The PDK used here is IHP SG13G2 with a modified .lib file: the timing, capacitance and power values were changed, while the .lef, .gds and wire RC files are unchanged. All results below are for the modified .lib, and differ from what the original PDK gives.

$ cat src/rtl/fifo_wr_arbiter_pkg.sv
// rtl/fifo_wr_arbiter_pkg.sv - shared types for the FIFO write-side arbiter
package fifo_wr_arbiter_pkg;

   localparam int DATA_W = 8;

   typedef logic [DATA_W-1:0] data_ty;

   typedef enum logic {
      IDLE = 1'b0,
      LOCK = 1'b1
   } arb_state_e;

endpackage

$ cat src/rtl/fifo_wr_arbiter_rr_picker.sv
// rtl/fifo_wr_arbiter_rr_picker.sv - round-robin index picker starting at a pointer
module rr_picker
   import fifo_wr_arbiter_pkg::*;
#(
   parameter int  N_REQ = 4,
   localparam int IDX_W = $clog2(N_REQ)
) (
   input  logic [N_REQ-1:0] req_i,
   input  logic [IDX_W-1:0] ptr_i,
   output logic             found_o,
   output logic [IDX_W-1:0] idx_o
);

   // scan from ptr_i upward with wrap; the first requesting index wins
   always_comb begin
      logic [IDX_W-1:0] j;
      found_o = 1'b0;
      idx_o   = '0;
      j       = ptr_i;
      for (int i = 0; i < N_REQ; i++) begin
         if (!found_o && req_i[j]) begin
            found_o = 1'b1;
            idx_o   = j;
         end
         j = (j == IDX_W'(N_REQ - 1)) ? '0 : j + 1'b1;
      end
   end

endmodule

$ cat src/rtl/fifo_wr_arbiter.sv
// rtl/fifo_wr_arbiter.sv - round-robin packet arbiter for the FIFO write port
module fifo_wr_arbiter
   import fifo_wr_arbiter_pkg::*;
#(
   parameter int  N_REQ     = 4,
   parameter int  MAX_BEATS = 16,
   localparam int IDX_W     = $clog2(N_REQ),
   localparam int CNT_W     = $clog2(MAX_BEATS + 1)
) (
   input  logic               wrclk,
   input  logic               wr_rst,
   input  logic [N_REQ-1:0]   req_valid,
   input  data_ty [N_REQ-1:0] req_data,
   input  logic [N_REQ-1:0]   req_last,
   output logic [N_REQ-1:0]   req_ready,
   input  logic               full,
   output logic               push,
   output data_ty             data_in,
   output logic               grant_valid,
   output logic [IDX_W-1:0]   grant_idx,
   output logic               len_err
);

   arb_state_e       state_q, state_d;
   logic [IDX_W-1:0] owner_q, owner_d;
   logic [IDX_W-1:0] ptr_q, ptr_d;     // first index scanned at the next arbitration
   logic [CNT_W-1:0] cnt_q, cnt_d;     // beats accepted in the current grant
   logic             len_err_q, len_err_d;

   logic             pick_found;
   logic [IDX_W-1:0] pick_idx;
   logic             release_now;

   rr_picker #(
      .N_REQ (N_REQ)
   ) u_picker (
      .req_i   (req_valid),
      .ptr_i   (ptr_q),
      .found_o (pick_found),
      .idx_o   (pick_idx)
   );

   // next-state, beat counting and the combinational push/ready path
   always_comb begin
      state_d     = state_q;
      owner_d     = owner_q;
      ptr_d       = ptr_q;
      cnt_d       = cnt_q;
      len_err_d   = 1'b0;
      req_ready   = '0;
      push        = 1'b0;
      release_now = 1'b0;

      case (state_q)
         IDLE: begin
            if (pick_found) begin
               state_d = LOCK;
               owner_d = pick_idx;
            end
         end
         LOCK: begin
            // ready is gated by reset too, so a requester never sees a beat
            // taken in the cycle the packet is being abandoned
            req_ready[owner_q] = !full && !wr_rst;
            push               = req_valid[owner_q] && !full && !wr_rst;
            if (push) begin
               release_now = req_last[owner_q] ||
                             (cnt_q + 1'b1 == CNT_W'(MAX_BEATS));
               if (release_now) begin
                  state_d   = IDLE;
                  cnt_d     = '0;
                  ptr_d     = (owner_q == IDX_W'(N_REQ - 1)) ? '0 : owner_q + 1'b1;
                  len_err_d = !req_last[owner_q];
               end else begin
                  cnt_d = cnt_q + 1'b1;
               end
            end
         end
         default: state_d = IDLE;
      endcase
   end

   // state registers with synchronous active-high reset
   always_ff @(posedge wrclk) begin
      if (wr_rst) begin
         state_q   <= IDLE;
         owner_q   <= '0;
         ptr_q     <= '0;
         cnt_q     <= '0;
         len_err_q <= 1'b0;
      end else begin
         state_q   <= state_d;
         owner_q   <= owner_d;
         ptr_q     <= ptr_d;
         cnt_q     <= cnt_d;
         len_err_q <= len_err_d;
      end
   end

   assign data_in     = req_data[owner_q];
   assign grant_valid = (state_q == LOCK);
   assign grant_idx   = owner_q;
   assign len_err     = len_err_q;

endmodule
$ cat config.mk
export PLATFORM = ihp-sg13g2
export DESIGN_NAME = fifo_wr_arbiter
export DESIGN_NICKNAME = d
export VERILOG_FILES = /design/src/rtl/fifo_wr_arbiter_pkg.sv /design/src/rtl/fifo_wr_arbiter_rr_picker.sv /design/src/rtl/fifo_wr_arbiter.sv
export SDC_FILE = /design/constraint.sdc
export NUM_CORES = 1
export LEC_CHECK = 0
export BUFFER_PORTS_ARGS = -buffer_cell sg13g2_buf_2
export CAP_MARGIN = 20
export CORE_MARGIN = 20
export CORE_UTILIZATION = 42
export DETAILED_ROUTE_END_ITERATION = 8
export GPL_ROUTABILITY_DRIVEN = 0
export LIB_FILES = /design/modified/sg13g2_stdcell_typ_1p20V_25C.lib
export PLACE_DENSITY_LB_ADDON = 0.1
export RECOVER_POWER = 50
export SETUP_SLACK_MARGIN = 0.02
export SLEW_MARGIN = 0
export SYNTH_ARGS = -nofsm -noshare
export SYNTH_HDL_FRONTEND = slang
export SYNTH_SLANG_ARGS = --single-unit
$ cat constraint.sdc
create_clock -name wrclk -period 1.1 [get_ports wrclk]
set_input_delay 0.275 -clock wrclk [delete_from_list [all_inputs] [get_ports wrclk]]
set_output_delay 0.275 -clock wrclk [all_outputs]
set_load 0.02 [all_outputs]
$ cat ihp-sg13g2_excerpts/config.mk
# Some lines of ihp-sg13g2/config.mk
# A value set with ?= is a default, which the design's own settings replace.
export DONT_USE_CELLS += \
sg13g2_lgcp_1 \
sg13g2_sighold \
sg13g2_slgcp_1 \
sg13g2_dfrbp_2
export CORE_MARGIN ?= 17.5
export PLACE_DENSITY ?= 0.65
export MIN_ROUTING_LAYER    ?= Metal2
export MAX_ROUTING_LAYER    ?= Metal5
$ cat ihp-sg13g2_excerpts/tech.lef
# Some lines of ihp-sg13g2/lef/sg13g2_tech.lef
LAYER Metal2
  TYPE ROUTING ;
  DIRECTION VERTICAL ;
  PITCH 0.48 ;
  WIDTH 0.20 ;
END Metal2
LAYER Metal3
  TYPE ROUTING ;
  DIRECTION HORIZONTAL ;
  PITCH 0.42 ;
  WIDTH 0.20 ;
END Metal3
LAYER Metal4
  TYPE ROUTING ;
  DIRECTION VERTICAL ;
  PITCH 0.48 ;
  WIDTH 0.20 ;
END Metal4
LAYER Metal5
  TYPE ROUTING ;
  DIRECTION HORIZONTAL ;
  PITCH 0.42 ;
  WIDTH 0.20 ;
END Metal5
# Some lines of ihp-sg13g2/lef/sg13g2_stdcell.lef
SITE CoreSite
  CLASS CORE ;
  SIZE 0.48 BY 3.78 ;
END CoreSite
$ cat ihp-sg13g2_excerpts/setRC.tcl
# Some lines of ihp-sg13g2/setRC.tcl
# Resistance in kohm and capacitance in pF, per um of wire. Final timing uses extracted values instead.
set_layer_rc -layer Metal2 -resistance 2.53519E-03 -capacitance 1.69121E-04
set_layer_rc -layer Metal3 -resistance 1.54329E-03 -capacitance 1.82832E-04
set_layer_rc -layer Metal4 -resistance 6.31424E-04 -capacitance 1.66454E-04
set_layer_rc -layer Metal5 -resistance 6.84051E-04 -capacitance 8.57431E-05
set_wire_rc -signal -resistance 2.07259E-03 -capacitance 1.73072E-04
set_wire_rc -clock -resistance 2.48603E-03 -capacitance 1.44812E-04
$ cat ihp-sg13g2_excerpts/modified/cells.lib
/* modified .lib (not the original values) */
/* Excerpt of the modified library that the flow read. It holds, for a selection of cell families,
   the type with the most instances after synthesis of the first run. It also covers part of the
   worst setup path after layout of the first run. Some of that path's arcs have their delay table,
   with only the index points near the path's slews and loads. Of an arc's conditions, only those
   that set its delay on the path are kept. Further tables are examples, with their first few index
   points only. Other cells, attributes and tables are omitted. */
/* /design/modified/sg13g2_stdcell_typ_1p20V_25C.lib (modified) */
library (sg13g2_stdcell_typ_1p20V_25C) {
  delay_model : table_lookup;
  capacitive_load_unit (1,pf);
  leakage_power_unit : "1pW";
  time_unit : "1ns";
  voltage_unit : "1V";
  nom_voltage : 1.2;
  power_lut_template (POWER_7x7ds1) {
    variable_1 : input_transition_time;
    variable_2 : total_output_net_capacitance;
  }
  lu_table_template (TIMING_DELAY_7x7ds1) {
    variable_1 : input_net_transition;
    variable_2 : total_output_net_capacitance;
  }
  power_lut_template (passive_POWER_7x1ds1) {
    variable_1 : input_transition_time;
  }
  cell (sg13g2_a21oi_1) {
    area : 9.072;
    cell_leakage_power : 53.8042;
    pin (Y) {
      direction : "output";
      function : "!((A1*A2)+B1)";
      max_capacitance : 0.3;
      timing () {
        related_pin : "A1";
        timing_sense : negative_unate;
        timing_type : combinational;
        cell_rise (TIMING_DELAY_7x7ds1) {
          index_1 ("0.0186, 0.0966");
          index_2 ("0.001, 0.0234, 0.039");
          values ( \
            "0.0464411, 0.176916, 0.266049", \
            "0.0719213, 0.20905, 0.298603" \
          );
        }
      }
      internal_power () {
        related_pin : "B1";
        rise_power (POWER_7x7ds1) {
          index_1 ("0.0186, 0.0966");
          index_2 ("0.001, 0.0234, 0.039");
          values ( \
            "0.00218273, 0.00261823, 0.00257806", \
            "0.00212488, 0.00237601, 0.00242276" \
          );
        }
      }
    }
    pin (A1) {
      direction : "input";
      capacitance : 0.00289336;
      rise_capacitance : 0.00286648;
      fall_capacitance : 0.00292024;
    }
    pin (A2) {
      direction : "input";
      capacitance : 0.00292751;
      rise_capacitance : 0.00297199;
      fall_capacitance : 0.00288303;
    }
    pin (B1) {
      direction : "input";
      capacitance : 0.00276316;
      rise_capacitance : 0.00283085;
      fall_capacitance : 0.00269548;
    }
  }
  cell (sg13g2_and3_1) {
    area : 12.7008;
    cell_leakage_power : 68.9311;
    pin (X) {
      direction : "output";
      function : "(A*B*C)";
      max_capacitance : 0.3;
      timing () {
        related_pin : "A";
        timing_sense : positive_unate;
        timing_type : combinational;
        cell_rise (TIMING_DELAY_7x7ds1) {
          index_1 ("0.0186, 0.0966, 0.174");
          index_2 ("0.001, 0.0234");
          values ( \
            "0.0674253, 0.124131", \
            "0.091275, 0.148363", \
            "0.108637, 0.166877" \
          );
        }
      }
    }
    pin (A) {
      direction : "input";
      capacitance : 0.00238358;
      rise_capacitance : 0.00237688;
      fall_capacitance : 0.00239026;
    }
    pin (B) {
      direction : "input";
      capacitance : 0.00236355;
      rise_capacitance : 0.00240314;
      fall_capacitance : 0.00232395;
    }
    pin (C) {
      direction : "input";
      capacitance : 0.00237113;
      rise_capacitance : 0.00242201;
      fall_capacitance : 0.00232025;
    }
  }
  cell (sg13g2_buf_1) {
    area : 7.2576;
    cell_leakage_power : 80.5314;
    pin (X) {
      direction : "output";
      function : "A";
      max_capacitance : 0.3;
      timing () {
        related_pin : "A";
        timing_sense : positive_unate;
        timing_type : combinational;
        cell_rise (TIMING_DELAY_7x7ds1) {
          index_1 ("0.0186, 0.0966");
          index_2 ("0.001, 0.0234, 0.039");
          values ( \
            "0.055168, 0.128, 0.176369", \
            "0.0921015, 0.165643, 0.214091" \
          );
        }
      }
    }
    pin (A) {
      direction : "input";
      capacitance : 0.00226339;
      rise_capacitance : 0.00229273;
      fall_capacitance : 0.00223405;
    }
  }
  cell (sg13g2_buf_8) {
    area : 23.5872;
    pin (X) {
      direction : "output";
      function : "A";
      max_capacitance : 2.4;
      timing () {
        related_pin : "A";
        timing_sense : positive_unate;
        timing_type : combinational;
        cell_rise (TIMING_DELAY_7x7ds1) {
          index_1 ("0.0186, 0.0966");
          index_2 ("0.001, 0.1872");
          values ( \
            "0.0620161, 0.142869", \
            "0.103983, 0.186141" \
          );
        }
        cell_fall (TIMING_DELAY_7x7ds1) {
          index_1 ("0.0186, 0.0966");
          index_2 ("0.001, 0.1872");
          values ( \
            "0.0699753, 0.142728", \
            "0.11122, 0.185316" \
          );
        }
      }
    }
    pin (A) {
      direction : "input";
      capacitance : 0.00856578;
      rise_capacitance : 0.00870885;
      fall_capacitance : 0.00842272;
    }
  }
  cell (sg13g2_dfrbpq_1) {
    area : 48.9888;
    cell_leakage_power : 280.784;
    pin (Q) {
      direction : "output";
      function : "IQ";
      max_capacitance : 0.3;
    }
    pin (CLK) {
      direction : "input";
      capacitance : 0.0025758;
      rise_capacitance : 0.0027615;
      fall_capacitance : 0.00235916;
      internal_power () {
        rise_power (passive_POWER_7x1ds1) {
          index_1 ("0.0186, 0.0966, 0.174");
          values ( \
            "0.0181168, 0.0174832, 0.0175265" \
          );
        }
      }
    }
    pin (D) {
      direction : "input";
      capacitance : 0.00132025;
      rise_capacitance : 0.00131086;
      fall_capacitance : 0.00132964;
    }
    pin (RESET_B) {
      direction : "input";
      capacitance : 0.00473059;
      rise_capacitance : 0.00473983;
      fall_capacitance : 0.00472289;
    }
    ff (IQ,IQN) {
      clear : "RESET_B'";
      clocked_on : "CLK";
      next_state : "D";
    }
  }
  cell (sg13g2_dfrbpq_2) {
    area : 50.8032;
    pin (Q) {
      direction : "output";
      function : "IQ";
      max_capacitance : 0.6;
      timing () {
        related_pin : "CLK";
        timing_sense : non_unate;
        timing_type : rising_edge;
        cell_rise (TIMING_DELAY_7x7ds1) {
          index_1 ("0.0186, 0.0966");
          index_2 ("0.001, 0.0468, 0.078");
          values ( \
            "0.179203, 0.255992, 0.3026", \
            "0.21938, 0.29616, 0.342733" \
          );
        }
      }
    }
    pin (CLK) {
      direction : "input";
      capacitance : 0.00258453;
      rise_capacitance : 0.00277054;
      fall_capacitance : 0.00236751;
    }
    pin (D) {
      direction : "input";
      capacitance : 0.00132365;
      rise_capacitance : 0.0013144;
      fall_capacitance : 0.00133291;
    }
    pin (RESET_B) {
      direction : "input";
      capacitance : 0.00477157;
      rise_capacitance : 0.0047812;
      fall_capacitance : 0.00476354;
    }
    ff (IQ,IQN) {
      clear : "RESET_B'";
      clocked_on : "CLK";
      next_state : "D";
    }
  }
  cell (sg13g2_inv_1) {
    area : 5.4432;
    cell_leakage_power : 40.9521;
    pin (Y) {
      direction : "output";
      function : "!(A)";
      max_capacitance : 0.3;
      timing () {
        related_pin : "A";
        timing_sense : negative_unate;
        timing_type : combinational;
        cell_rise (TIMING_DELAY_7x7ds1) {
          index_1 ("0.0186, 0.0966");
          index_2 ("0.001, 0.0234, 0.039");
          values ( \
            "0.0187139, 0.0772562, 0.116605", \
            "0.0362484, 0.115915, 0.156831" \
          );
        }
      }
    }
    pin (A) {
      direction : "input";
      capacitance : 0.00263805;
      rise_capacitance : 0.00268566;
      fall_capacitance : 0.00259045;
    }
  }
  cell (sg13g2_mux4_1) {
    area : 38.1024;
    cell_leakage_power : 344.082;
    pin (X) {
      direction : "output";
      function : "(A0*(!S0*!S1))+(A1*(S0*!S1))+(A2*(!S0*S1))+(A3*(S0*S1))";
      max_capacitance : 0.3;
      timing () {
        related_pin : "S0";
        timing_sense : negative_unate;
        timing_type : combinational;
        when : "(A2 * !A3 * S1)";
        cell_fall (TIMING_DELAY_7x7ds1) {
          index_1 ("0.0186, 0.0966");
          index_2 ("0.001, 0.0234");
          values ( \
            "0.196783, 0.278537", \
            "0.236772, 0.318383" \
          );
        }
      }
      internal_power () {
        related_pin : "S1";
        rise_power (POWER_7x7ds1) {
          index_1 ("0.0186, 0.0966, 0.174");
          index_2 ("0.001, 0.0234, 0.039");
          values ( \
            "0.0115265, 0.0119903, 0.0120611", \
            "0.0119813, 0.012543, 0.0125799", \
            "0.0124028, 0.0128277, 0.0129393" \
          );
        }
      }
    }
    pin (A0) {
      direction : "input";
      capacitance : 0.00233722;
      rise_capacitance : 0.00237374;
      fall_capacitance : 0.00230069;
    }
    pin (A1) {
      direction : "input";
      capacitance : 0.00231818;
      rise_capacitance : 0.00235246;
      fall_capacitance : 0.00228391;
    }
    pin (A2) {
      direction : "input";
      capacitance : 0.00233608;
      rise_capacitance : 0.00237115;
      fall_capacitance : 0.00230101;
    }
    pin (A3) {
      direction : "input";
      capacitance : 0.00238796;
      rise_capacitance : 0.00242205;
      fall_capacitance : 0.00235386;
    }
    pin (S0) {
      direction : "input";
      capacitance : 0.00692898;
      rise_capacitance : 0.00825775;
      fall_capacitance : 0.0056002;
    }
    pin (S1) {
      direction : "input";
      capacitance : 0.00421516;
      rise_capacitance : 0.00426157;
      fall_capacitance : 0.00416875;
    }
  }
  cell (sg13g2_nand3b_1) {
    area : 12.7008;
    cell_leakage_power : 60.5358;
    pin (Y) {
      direction : "output";
      function : "!(!A_N*B*C)";
      max_capacitance : 0.3;
      timing () {
        related_pin : "A_N";
        timing_sense : positive_unate;
        timing_type : combinational;
        cell_rise (TIMING_DELAY_7x7ds1) {
          index_1 ("0.0186, 0.0966");
          index_2 ("0.001, 0.0234");
          values ( \
            "0.0593005, 0.12906", \
            "0.0954148, 0.165858" \
          );
        }
      }
    }
    pin (A_N) {
      direction : "input";
      capacitance : 0.00153357;
      rise_capacitance : 0.00155424;
      fall_capacitance : 0.00151289;
    }
    pin (B) {
      direction : "input";
      capacitance : 0.00205143;
      rise_capacitance : 0.00212437;
      fall_capacitance : 0.00197849;
    }
    pin (C) {
      direction : "input";
      capacitance : 0.00206299;
      rise_capacitance : 0.00214669;
      fall_capacitance : 0.00197929;
    }
  }
  cell (sg13g2_nor2_1) {
    area : 7.2576;
    cell_leakage_power : 34.8279;
    pin (Y) {
      direction : "output";
      function : "!(A+B)";
      max_capacitance : 0.3;
      timing () {
        related_pin : "A";
        timing_sense : negative_unate;
        timing_type : combinational;
        cell_rise (TIMING_DELAY_7x7ds1) {
          index_1 ("0.0186, 0.0966");
          index_2 ("0.001, 0.0234, 0.039");
          values ( \
            "0.0339778, 0.140063, 0.212784", \
            "0.0531446, 0.165272, 0.238238" \
          );
        }
      }
    }
    pin (A) {
      direction : "input";
      capacitance : 0.00218929;
      rise_capacitance : 0.00216877;
      fall_capacitance : 0.00220981;
    }
    pin (B) {
      direction : "input";
      capacitance : 0.00210172;
      rise_capacitance : 0.00215479;
      fall_capacitance : 0.00204864;
    }
  }
  cell (sg13g2_o21ai_1) {
    area : 9.072;
    cell_leakage_power : 58.2544;
    pin (Y) {
      direction : "output";
      function : "!((A1+A2)*B1)";
      max_capacitance : 0.3;
      timing () {
        related_pin : "A1";
        timing_sense : negative_unate;
        timing_type : combinational;
        cell_rise (TIMING_DELAY_7x7ds1) {
          index_1 ("0.0186, 0.0966, 0.174");
          index_2 ("0.001, 0.0234");
          values ( \
            "0.0695152, 0.232572", \
            "0.0991622, 0.266273", \
            "0.118439, 0.295116" \
          );
        }
      }
    }
    pin (A1) {
      direction : "input";
      capacitance : 0.00350641;
      rise_capacitance : 0.00360275;
      fall_capacitance : 0.00341008;
    }
    pin (A2) {
      direction : "input";
      capacitance : 0.00347422;
      rise_capacitance : 0.00366864;
      fall_capacitance : 0.00327981;
    }
    pin (B1) {
      direction : "input";
      capacitance : 0.00333802;
      rise_capacitance : 0.0034316;
      fall_capacitance : 0.00324443;
    }
  }
  cell (sg13g2_or3_1) {
    area : 12.7008;
    cell_leakage_power : 54.8653;
    pin (X) {
      direction : "output";
      function : "(A+B+C)";
      max_capacitance : 0.3;
      timing () {
        related_pin : "A";
        timing_sense : positive_unate;
        timing_type : combinational;
        cell_rise (TIMING_DELAY_7x7ds1) {
          index_1 ("0.0186, 0.0966, 0.174");
          index_2 ("0.001, 0.0234");
          values ( \
            "0.0490629, 0.10047", \
            "0.0801359, 0.131843", \
            "0.101262, 0.153798" \
          );
        }
      }
    }
    pin (A) {
      direction : "input";
      capacitance : 0.00264611;
      rise_capacitance : 0.00265691;
      fall_capacitance : 0.00263533;
    }
    pin (B) {
      direction : "input";
      capacitance : 0.00257818;
      rise_capacitance : 0.00261567;
      fall_capacitance : 0.0025407;
    }
    pin (C) {
      direction : "input";
      capacitance : 0.00245114;
      rise_capacitance : 0.00254938;
      fall_capacitance : 0.00235292;
    }
  }
  cell (sg13g2_tiehi) {
    area : 7.2576;
    cell_leakage_power : 51.0982;
    pin (L_HI) {
      direction : "output";
      function : "1";
    }
  }
  cell (sg13g2_xor2_1) {
    area : 14.5152;
    cell_leakage_power : 112.738;
    pin (X) {
      direction : "output";
      function : "(A^B)";
      max_capacitance : 0.3;
      timing () {
        related_pin : "A";
        timing_sense : non_unate;
        timing_type : combinational;
        cell_rise (TIMING_DELAY_7x7ds1) {
          index_1 ("0.0186, 0.0966, 0.174");
          index_2 ("0.001, 0.0234, 0.039");
          values ( \
            "0.0710587, 0.230707, 0.34005", \
            "0.105681, 0.270758, 0.380457", \
            "0.126868, 0.304472, 0.415089" \
          );
        }
      }
    }
    pin (A) {
      direction : "input";
      capacitance : 0.00430895;
      rise_capacitance : 0.00436024;
      fall_capacitance : 0.00425766;
    }
    pin (B) {
      direction : "input";
      capacitance : 0.00385171;
      rise_capacitance : 0.00391258;
      fall_capacitance : 0.00379084;
    }
  }
}
Results with the modified .lib:
=== Use of the excerpt's cells after synthesis of the first run ===
{| class="wikitable"
|+ Cells by type
! cell type !! count !! total area (um^2)
|-
| a21oi_1 || 12 || 108.9
|-
| nor2_1 || 12 || 87.1
|-
| dfrbpq_1 || 11 || 538.9
|-
| mux4_1 || 10 || 381.0
|-
| o21ai_1 || 10 || 90.7
|-
| inv_1 || 9 || 49.0
|-
| buf_1 || 3 || 21.8
|-
| and3_1 || 2 || 25.4
|-
| nand3b_1 || 2 || 25.4
|-
| xor2_1 || 1 || 14.5
|-
| or3_1 || 1 || 12.7
|-
| tiehi || 1 || 7.3
|-
| types not in the excerpt (16) || 27 || 317.5
|-
| total || 101 || 1,680.1
|}

=== Cell delays on the worst setup path of the routed design of the first run ===
With extracted wires. A load is pins plus wire; the timer also models wire resistance, so a delay can differ from the table's value at that load.

* Kind: reg2out
* Clock arrival at the launching flip-flop: 0.1921 ns

{| class="wikitable"
|+ Arcs
! cell type !! timing arc !! edges !! input wire delay (ns) !! input transition (ns) !! fanout !! load (pF) !! arc delay (ns)
|-
| dfrbpq_2 || CLK->Q || rise->rise || 0.0000 || 0.0796 || 3 || 0.0180 || 0.2390
|-
| buf_1 || A->X || rise->rise || 0.0001 || 0.0525 || 2 || 0.0148 || 0.1163
|-
| buf_8 || A->X || rise->rise || 0.0002 || 0.0763 || 7 || 0.0550 || 0.1163
|-
| mux4_1 || S0->X || rise->fall || 0.0013 || 0.0457 || 1 || 0.0094 || 0.2412
|-
| buf_8 || A->X || fall->fall || 0.0000 || 0.0568 || 1 || 0.0263 || 0.1000
|}

* Arrival time: 1.0070 ns
* Required time: 0.8250 ns
* Setup slack: -0.1820 ns

Results with the modified .lib:
==> results of run 1 <==
power groups by stage:
stage          sequential, mW  combinational, mW  clock (mW)
3_5_place_dp            0.925              0.360           0
2_1_floorplan           0.927              0.199           0
3_3_place_gp            0.925              0.354           0
5_1_grt                 0.903              0.441       0.202
6_report                0.905              0.418       0.183
4_1_cts                 0.905              0.387       0.185
cells in the mapped netlist (2+ instances only):
cell	instances	area, µm²
o21ai_1	10	90.7
nor2b_1	5	45.4
nand3b_1	2	25.4
nor3_1	5	45.4
buf_1	3	21.8
and3_1	2	25.4
and2_1	2	18.1
nor2_1	12	87.1
a21oi_1	12	109
inv_1	9	49.0
nand4_1	2	21.8
dfrbpq_1	11	539
nand2_1	2	14.5
mux4_1	10	381
area by class of cell:
| type | instances | area, µm² |
|---|---|---|
| multi-input cells | 74 | 1020 |
| clock buffers | 3 | 27.2 |
| fillers | 191 | 1220 |
| inverters | 9 | 54.4 |
| repair buffers | 80 | 860 |
| tie cells | 11 | 79.8 |
| flip-flops and latches | 11 | 543 |
| clock inverters | 1 | 5.44 |
state kept, by name, indices dropped and copies added, names as in the netlist:
name         cells
ptr_q            2
len_err          1
cnt_q            5
grant_idx        2
grant_valid      1
kinds of logic (layout without fill, tap and decap cells):
kind of cell | after synthesis | after routing | share of synthesized area
buffers and inverters | 15 | 93 | 0.0832
flip-flops | 11 | 11 | 0.321
AO/OA/AOI/OAI | 25 | 25 | 0.143
other | 1 | 11 | 0.00432
AND/OR/NAND/NOR | 37 | 37 | 0.203
XOR/XNOR | 1 | 1 | 0.00864
multiplexers | 11 | 11 | 0.238
worst max path at each step:
| stage | slack (ps) | to | depth (start not counted) |
|---|---|---|---|
| 6_report | -180 | data_in[0] | 4 |
| 5_1_grt | -250 | data_in[0] | 4 |
| 4_1_cts | -140 | push | 5 |
| 3_5_place_dp | -90 | ptr_q[0] | 7 |
| 3_3_place_gp | -60 | ptr_q[0] | 7 |
| 2_1_floorplan | -10 | cnt_q[2] | 6 |
per-stage QoR:
| stage | worst slack, ps | util |
|---|---|---|
| 2_1_floorplan | -12.0 | - |
| 3_3_place_gp | -57.4 | 0.625 |
| 3_5_place_dp | -86.3 | 0.625 |
| 4_1_cts | -140 | 0.664 |
| 5_1_grt | -252 | 0.680 |
| 6_report | -182 | 0.680 |
repair_timing:
| action | 4_1_cts | 5_1_grt |
|---|---|---|
| resized for setup | 15 | 6 |
| setup buffers | 3 | 1 |
| endpoints found under the setup margin | 20 | 23 |
| pin swaps | 1 | 2 |
critical path, cell delays in order (launching register included):
cell and delay [ps]:
dfrbpq_2 240, buf_1 120, buf_8 120, mux4_1 240, buf_8 100
metal layers:
layer | share of wire | global-route usage | up-vias
Metal1 | - | - | 551
Metal2 | 0.61 | 0.171 | 445
Metal4 | 0.013 | 0 | 0
Metal5 | 0 | 0 | -
Metal3 | 0.37 | 0.0821 | 20
==> run_results.csv, run 1 <==
group,metric,value,unit
status,status,"finished, violations left",
status,violations,"negative setup slack",
routing,viasPerCell,5.38,
sta,drv_fanout,0,
layout,layout_common_cells,"buf_2 (59), a21oi_1 (12), buf_1 (12), tiehi (11)",
placed_design,placed_cells,181,
global_route,grt_max_degree,9,
power_and_ir_drop,ir_drop,8.29,mV
cts,root_buffer,"buf_2",
die,die-width,103,µm
cts,clk_latency,190,ps
cts,htreeDepth,1,
worst_setup_path,critPathMaxFanout,7,
die,ioPinCount,60,
routing,metal4_wirelength,64,µm
routing,drc,0,
layout,drive_gt1_frac,0.429,
placed_design,post-dp-hpwl,4040,µm
global_route,antenna_found_initial,0,
global_route,grt-ovfl-total,0,
sta,worst_pin_slew,234,ps
power_and_ir_drop,finalPower,1.51,mW
worst_setup_path,r2r_cells,7,
cts,clkTransAtPathRegs,80,ps
run,maxCapViolCount,0,
yosys,syn_inst,101,
routing,num_vias,1016,
sta,setup_slack,-182,ps
global_route,grt_pass1_vias,1020,
sta,fin_setup_tns,-2170,ps
sta,finalHoldViolCount,0,
routing,drt_iter0_drc,36,
power_and_ir_drop,p_int,1.29,mW
min_path,whs_endpoint,"grant_valid",
sta,fin_skew,13.5,ps
layout,fin_cells,189,
layout,syn_to_final_growth,53.9,%
layout,diodes,0,
sta,setup_viol,19,
worst_setup_path,cp_data_required_time,820,ps
cts,clockBufferDepth,2,
sta,maxSlewViolCount,0,
placed_design,io_buffers,59,
die,num_tap_cells,0,
die,floorplan.rows,16,
worst_setup_path,r2r_setup_slack,-120,ps
yosys,synth-main-ff-cell,"dfrbpq_1",
worst_setup_path,rr_startpoint,"grant_idx[0]",
min_path,hp-class,"input port to flop",
routing,wl_per_cell,25.3,µm
sta,fin_hold_ws,286,ps
worst_setup_path,startpoint,"grant_idx[0]",
routing,dr.pass1.iters,4,
yosys,synth_area_per_cell,16.6,µm²
die,coreArea,0.00380,mm²
worst_setup_path,worstSetupPathType,"flop to primary output",
sta,rsz0062_at_grt,"yes",
worst_setup_path,regToRegEndpoint,"cnt_q[2]",
routing,wl_metal3,1790,µm
power_and_ir_drop,seqPwrFrac,0.601,
power_and_ir_drop,leakagePower,75.0,nW
die,dieHeight,103,µm
routing,ant_nets,0,
cts,cts.sinks,11,
worst_setup_path,cp-start-kind,"flop",
layout,design_area,0.00259,mm²
power_and_ir_drop,p_comb_frac,0.278,
yosys,yosys_warnings,1,
die,start_util,0.442,
die,fp.dieArea,0.0107,mm²
global_route,grt_pass1_wl,7050,µm
cts,hold_buffers,0,
worst_setup_path,arrival,1010,ps
global_route,gr-usage-all-layers,0.0602,
yosys,ys_seq_elements,11,
yosys,ys_types,28,
cts,cts_tree,"done",
yosys,netlist_area,0.00168,mm²
sta,min_period_over_period,1.17,
min_path,hold_path_depth,3,
layout,nNetsFinal,233,
placed_design,postPlaceCellArea,0.00238,mm²
layout,final_common_cell,"buf_2",
sta,fmax,0.780,GHz
sta,min_period,1280,ps
power_and_ir_drop,switching_power,218,µW
yosys,ys_seq_area_frac,0.321,
power_and_ir_drop,p_clk_frac,0.122,
min_path,hp-start,"wr_rst",
power_and_ir_drop,powerDensity,583,mW/mm²
sta,relSlewSlack,0.906,
routing,metal2_length,2930,µm
cts,numCtsBuffers,3,
routing,wirelength,4790,µm
worst_setup_path,crit_path_end_kind,"primary output",
power_and_ir_drop,switching_share,0.144,
Note: power is estimated with default switching activity, not from simulation.
==> run 2, diff against run 1 <==
--- a/config.mk
+++ b/config.mk
@@ -13,2 +13,3 @@
 export GPL_ROUTABILITY_DRIVEN = 0
+export HOLD_SLACK_MARGIN = 0.06
 export LIB_FILES = /design/modified/sg13g2_stdcell_typ_1p20V_25C.lib
==> constraint.sdc (replaced) <==
create_clock -name wrclk -period 1.1 [get_ports wrclk]
set_input_delay 0 -clock wrclk [delete_from_list [all_inputs] [get_ports wrclk]]
set_output_delay 0 -clock wrclk [all_outputs]
set_load 0.02 [all_outputs]
Results with the modified .lib:
==> run 2 against run 1 <==
The run still ends with negative setup slack unresolved. Sequential share of layout area is 1.4 points higher. Final area is 6.0% lower. Global-route usage is 0.18 points higher. Critical endpoint is now cnt_q[2]. Power is 3.3% lower. Cell count is 3.2% lower. Largest cell class unchanged. Sequential power is 0.4% higher.
==> run_results.csv, run 2 (synthesis results as in run 1) <==
group,metric,value,unit
cts,numCtsBuffers,3,
die,fp.dieArea,0.0107,mm²
die,dieHeight,103,µm
layout,largest_register,"cnt_q",
worst_setup_path,r2r_cells,6,
sta,fmax,0.894,GHz
worst_setup_path,critPathMaxFanout,8,
placed_design,placed_cells,175,
die,ioPinCount,60,
die,num_tap_cells,0,
power_and_ir_drop,p_int,1.24,mW
power_and_ir_drop,switching_power,213,µW
power_and_ir_drop,switching_share,0.146,
layout,layout_common_cells,"buf_2 (62), a21oi_1 (12), nor2_1 (11), tiehi (11)",
routing,wirelength,4830,µm
global_route,antenna_found_initial,0,
cts,htreeDepth,1,
global_route,gr-usage-all-layers,0.0620,
sta,drv_fanout,0,
layout,fillers,221,
sta,fin_setup_tns,-23.9,ps
layout,fin_cells,183,
placed_design,post-dp-hpwl,4120,µm
layout,largest_reg_flops,5,
worst_setup_path,startpoint,"wr_rst",
power_and_ir_drop,powerDensity,600,mW/mm²
worst_setup_path,cp.depth,8,
sta,min_period_over_period,1.02,
routing,dr.pass1.iters,5,
worst_setup_path,r2r_setup_slack,-10,ps
layout,final_common_cell,"buf_2",
cts,cts.sinks,11,
sta,setup_slack,-19.1,ps
worst_setup_path,arrival,1180,ps
placed_design,io_buffers,59,
die,coreArea,0.00380,mm²
die,start_util,0.442,
worst_setup_path,cp-endpoint,"cnt_q[2]",
worst_setup_path,crit_top_cell,"buf_2",
cts,clkTransAtPathRegs,70,ps
global_route,grt_max_degree,9,
cts,clk_latency,190,ps
power_and_ir_drop,p_clk_frac,0.124,
sta,min_period,1120,ps
min_path,hp-class,"input port to flop",
global_route,grt_pass1_wl,7140,µm
sta,fin_skew,8.00,ps
power_and_ir_drop,p_comb_frac,0.253,
worst_setup_path,rr_startpoint,"grant_idx[0]",
power_and_ir_drop,seqPwrFrac,0.624,
routing,viasPerCell,5.56,
worst_setup_path,worstSetupPathType,"input port to flop",
sta,rsz0062_at_grt,"yes",
sta,finalHoldViolCount,0,
worst_setup_path,crit_path_end_kind,"flop",
cts,root_buffer,"buf_2",
routing,drc,0,
die,floorplan.rows,16,
sta,maxSlewViolCount,0,
cts,cts_tree,"done",
worst_setup_path,cp_cell_sequence,"buf_2, dlygate4sd3_1, inv_1, nand4_1, buf_2, buf_1, o21ai_1, a21oi_1",
power_and_ir_drop,ir_drop,5.51,mV
layout,fin_util,0.639,
status,violations,"negative setup slack",
global_route,grt_pass1_vias,1007,
worst_setup_path,path_buf_inv,5,
routing,wl_per_cell,26.4,µm
worst_setup_path,slowest_stage,"dlygate4sd3_1",
die,die-width,103,µm
routing,num_vias,1017,
status,status,"finished, violations left",
sta,worst_pin_slew,202,ps
run,maxCapViolCount,0,
worst_setup_path,cp-start-kind,"input port",
sta,setup_viol,2,
worst_setup_path,critPathMaxStageDelay,480,ps
layout,nNetsFinal,227,
sta,relSlewSlack,0.920,
worst_setup_path,cp_data_required_time,1160,ps
cts,clockBufferDepth,2,
global_route,grt-ovfl-total,0,
routing,drt_iter0_drc,59,
layout,syn_to_final_growth,44.6,%
worst_setup_path,regToRegEndpoint,"cnt_q[2]",
layout,diodes,0,
layout,drive_gt1_frac,0.410,
power_and_ir_drop,leakagePower,77.7,nW
routing,ant_nets,0,
worst_setup_path,critPathTopFamily,"buffers and inverters",
==> run 2: through the flow <==
step	hold slack, ps	setup slack, ps	total power [mW]	cell area, µm²
finish	89.0	-19.1	1.46	2430
global route	111	-64.4	1.50	2430
CTS	83.8	-10.6	1.45	2360
detailed placement	168	0.854	1.26	2280
global placement	178	55.6	1.26	2280
floorplan	115	-10.7	1.12	1750
==> run 2: cell type report <==
class                      count  area [µm²]  share of cell area
tie                           11        79.8              0.0329
inverter                       9        54.4              0.0224
multi-input combinational     74        1010               0.415
timing repair buffer          74         709               0.292
sequential                    11         544               0.224
clock buffer                   3        27.2              0.0112
clock inverter                 1        5.44             0.00224
==> run 2: worst min path at each step <==
stage	startpoint	end	slack, ps	cells past startpoint
4_1_cts	req_valid[1]	grant_idx[1]	80	4
3_3_place_gp	wr_rst	cnt_q[1]	180	2
6_report	req_valid[1]	grant_idx[1]	90	4
5_1_grt	wr_rst	ptr_q[0]	110	3
3_5_place_dp	wr_rst	cnt_q[2]	170	2
2_1_floorplan	full	req_ready[2]	120	3
==> run 2: per-layer routing <==
metal | vias to the layer above | GRT usage | routed length [µm]
Metal5 | - | 0 | 2
Metal4 | 2 | 0.00368 | 159
Metal3 | 42 | 0.0889 | 1920
Metal2 | 435 | 0.166 | 2740
Metal1 | 538 | - | -
==> run 2: what timing repair did <==
action | CTS | global route
hold buffers | 1 | 0
endpoints found under the setup margin | 15 | 14
setup buffers | 1 | 2
hold endpoints to repair | 5 | 0
pin swaps | 0 | 2
resized for setup | 7 | 12
==> run 2: worst reg2reg max path: stages, from the launching register on <==
cell,delay [ps]
dfrbpq_2,230
mux4_1,200
nand4_1,130
buf_2,160
buf_1,100
o21ai_1,100
a21oi_1,70
==> run 2: power by group through the flow <==
stage	Clock (mW)	Sequential [mW]	Combinational [mW]
2_1_floorplan	0	0.926	0.190
3_3_place_gp	0	0.923	0.334
3_5_place_dp	0	0.923	0.341
4_1_cts	0.186	0.904	0.355
5_1_grt	0.200	0.906	0.389
6_report	0.181	0.909	0.368
==> run 3, diff against run 2 <==
clock period = 0.9 ns   (was 1.1 ns; I/O delays follow)
Results with the modified .lib:
==> run 3 against run 2 <==
The flow still finishes with violations (negative setup slack). Non-clock buffer count is 18 higher. Core utilization is 7.6 points higher. Count of clock-buffer cells in the layout is the same. Critical path depth shrank 2. Largest cell class unchanged.
==> run_results.csv, run 3 (synthesis results as in run 1) <==
group,metric,value,unit
layout,layout_common_cells,"buf_2 (59), buf_1 (23), tiehi (11), buf_8 (11)",
power_and_ir_drop,ir_drop,8.04,mV
placed_design,io_buffers,59,
die,die-width,103,µm
routing,ant_nets,0,
global_route,grt_pass1_vias,1118,
sta,setup_viol,22,
routing,dr.pass1.iters,4,
cts,clk_latency,190,ps
sta,fmax,0.893,GHz
global_route,grt-ovfl-total,0,
die,floorplan.rows,16,
worst_setup_path,cp_data_required_time,950,ps
worst_setup_path,worstSetupPathType,"flop to flop",
min_path,hp-class,"input port to flop",
sta,fin_skew,9.45,ps
routing,wl_per_cell,25.3,µm
global_route,grt_max_degree,9,
sta,setup_slack,-219,ps
layout,diodes,0,
layout,syn_to_final_growth,61.9,%
cts,cts_tree,"done",
sta,fin_setup_tns,-2530,ps
global_route,grt_pass1_wl,7740,µm
layout,largest_register,"cnt_q",
die,dieHeight,103,µm
global_route,antenna_found_initial,0,
sta,min_period_over_period,1.24,
routing,viasPerCell,5.24,
worst_setup_path,startpoint,"grant_idx[0]",
die,start_util,0.442,
placed_design,place_ws,-231,ps
die,coreArea,0.00380,mm²
cts,cts.sinks,11,
layout,largest_reg_flops,5,
cts,clkTransAtPathRegs,80,ps
worst_setup_path,cp-start-kind,"flop",
min_path,hp-start,"wr_rst",
worst_setup_path,critPathMaxFanout,4,
sta,relSlewSlack,0.917,
status,violations,"negative setup slack",
sta,min_period,1120,ps
die,fp.dieArea,0.0107,mm²
routing,drc,0,
die,ioPinCount,60,
run,maxCapViolCount,0,
layout,final_common_cell,"buf_2",
global_route,gr-usage-all-layers,0.0662,
cts,root_buffer,"buf_2",
layout,fin_util,0.715,
power_and_ir_drop,leakagePower,67.9,nW
worst_setup_path,rr_startpoint,"grant_idx[0]",
power_and_ir_drop,powerDensity,703,mW/mm²
routing,wirelength,5090,µm
sta,maxSlewViolCount,0,
cts,numCtsBuffers,3,
die,num_tap_cells,0,
sta,rsz0062_at_grt,"yes",
layout,fin_cells,201,
cts,clockBufferDepth,2,
routing,num_vias,1054,
sta,finalHoldViolCount,0,
cts,htreeDepth,1,
placed_design,post-dp-hpwl,4170,µm
routing,drt_iter0_drc,47,
placed_design,placed_cells,189,
worst_setup_path,crit_path_end_kind,"flop",
sta,worst_pin_slew,209,ps
layout,nNetsFinal,245,
worst_setup_path,arrival,1170,ps
layout,drive_gt1_frac,0.408,
sta,drv_fanout,0,
status,status,"finished, violations left",
==> run 3: final timing paths <==
check	depth (start not counted)	to	slack (ps)
worst max-delay path	6	cnt_q[2]	-220
worst min-delay path	3	cnt_q[2]	80
worst max register to register	6	cnt_q[2]	-220
worst min register to register	2	cnt_q[4]	310
==> run 3: area by class of cell <==
| type | instances | area (µm²) |
|---|---|---|
| multi-input cells | 74 | 1020 |
| tie cells | 11 | 79.8 |
| inverters | 9 | 50.8 |
| flip-flops and latches | 11 | 544 |
| repair buffers | 92 | 996 |
| clock buffers | 3 | 27.2 |
| fillers | 195 | 1080 |
| clock inverters | 1 | 5.44 |
==> run 3: critical path, cell delays in order (launching register included) <==
cell,delay [ps]
dfrbpq_2,230
buf_1,100
mux4_1,270
a21oi_2,90
nor2b_2,110
nand4_1,100
a21oi_1,80
==> run 3: layer usage <==
metal,track usage,up-vias,wire (µm)
Metal5,0,-,0
Metal1,-,578,-
Metal4,0,0,95
Metal3,0.0892,26,1940
Metal2,0.189,450,3050
==> run 3: power breakdown <==
part	internal (mW)	total (mW)	switching (mW)
logic	0.415	0.584	0.169
registers	1.10	1.11	0.00629
clock network	0.121	0.224	0.103
==> run 3: metrics by stage <==
step	power, mW	area (µm²)	hold slack (ps)
after floorplan	1.37	1760	115
after global placement	1.56	2400	210
after detailed placement	1.57	2400	208
after CTS	1.90	2700	80.3
after global routing	1.96	2720	96.9
final	1.91	2720	84.8
==> run 3: timing repair <==
action	4_1_cts	5_1_grt
hold endpoints to repair	1	0
pin swaps	2	3
hold buffers	1	0
resized for setup	26	5
endpoints found under the setup margin	24	24
setup buffers	7	1
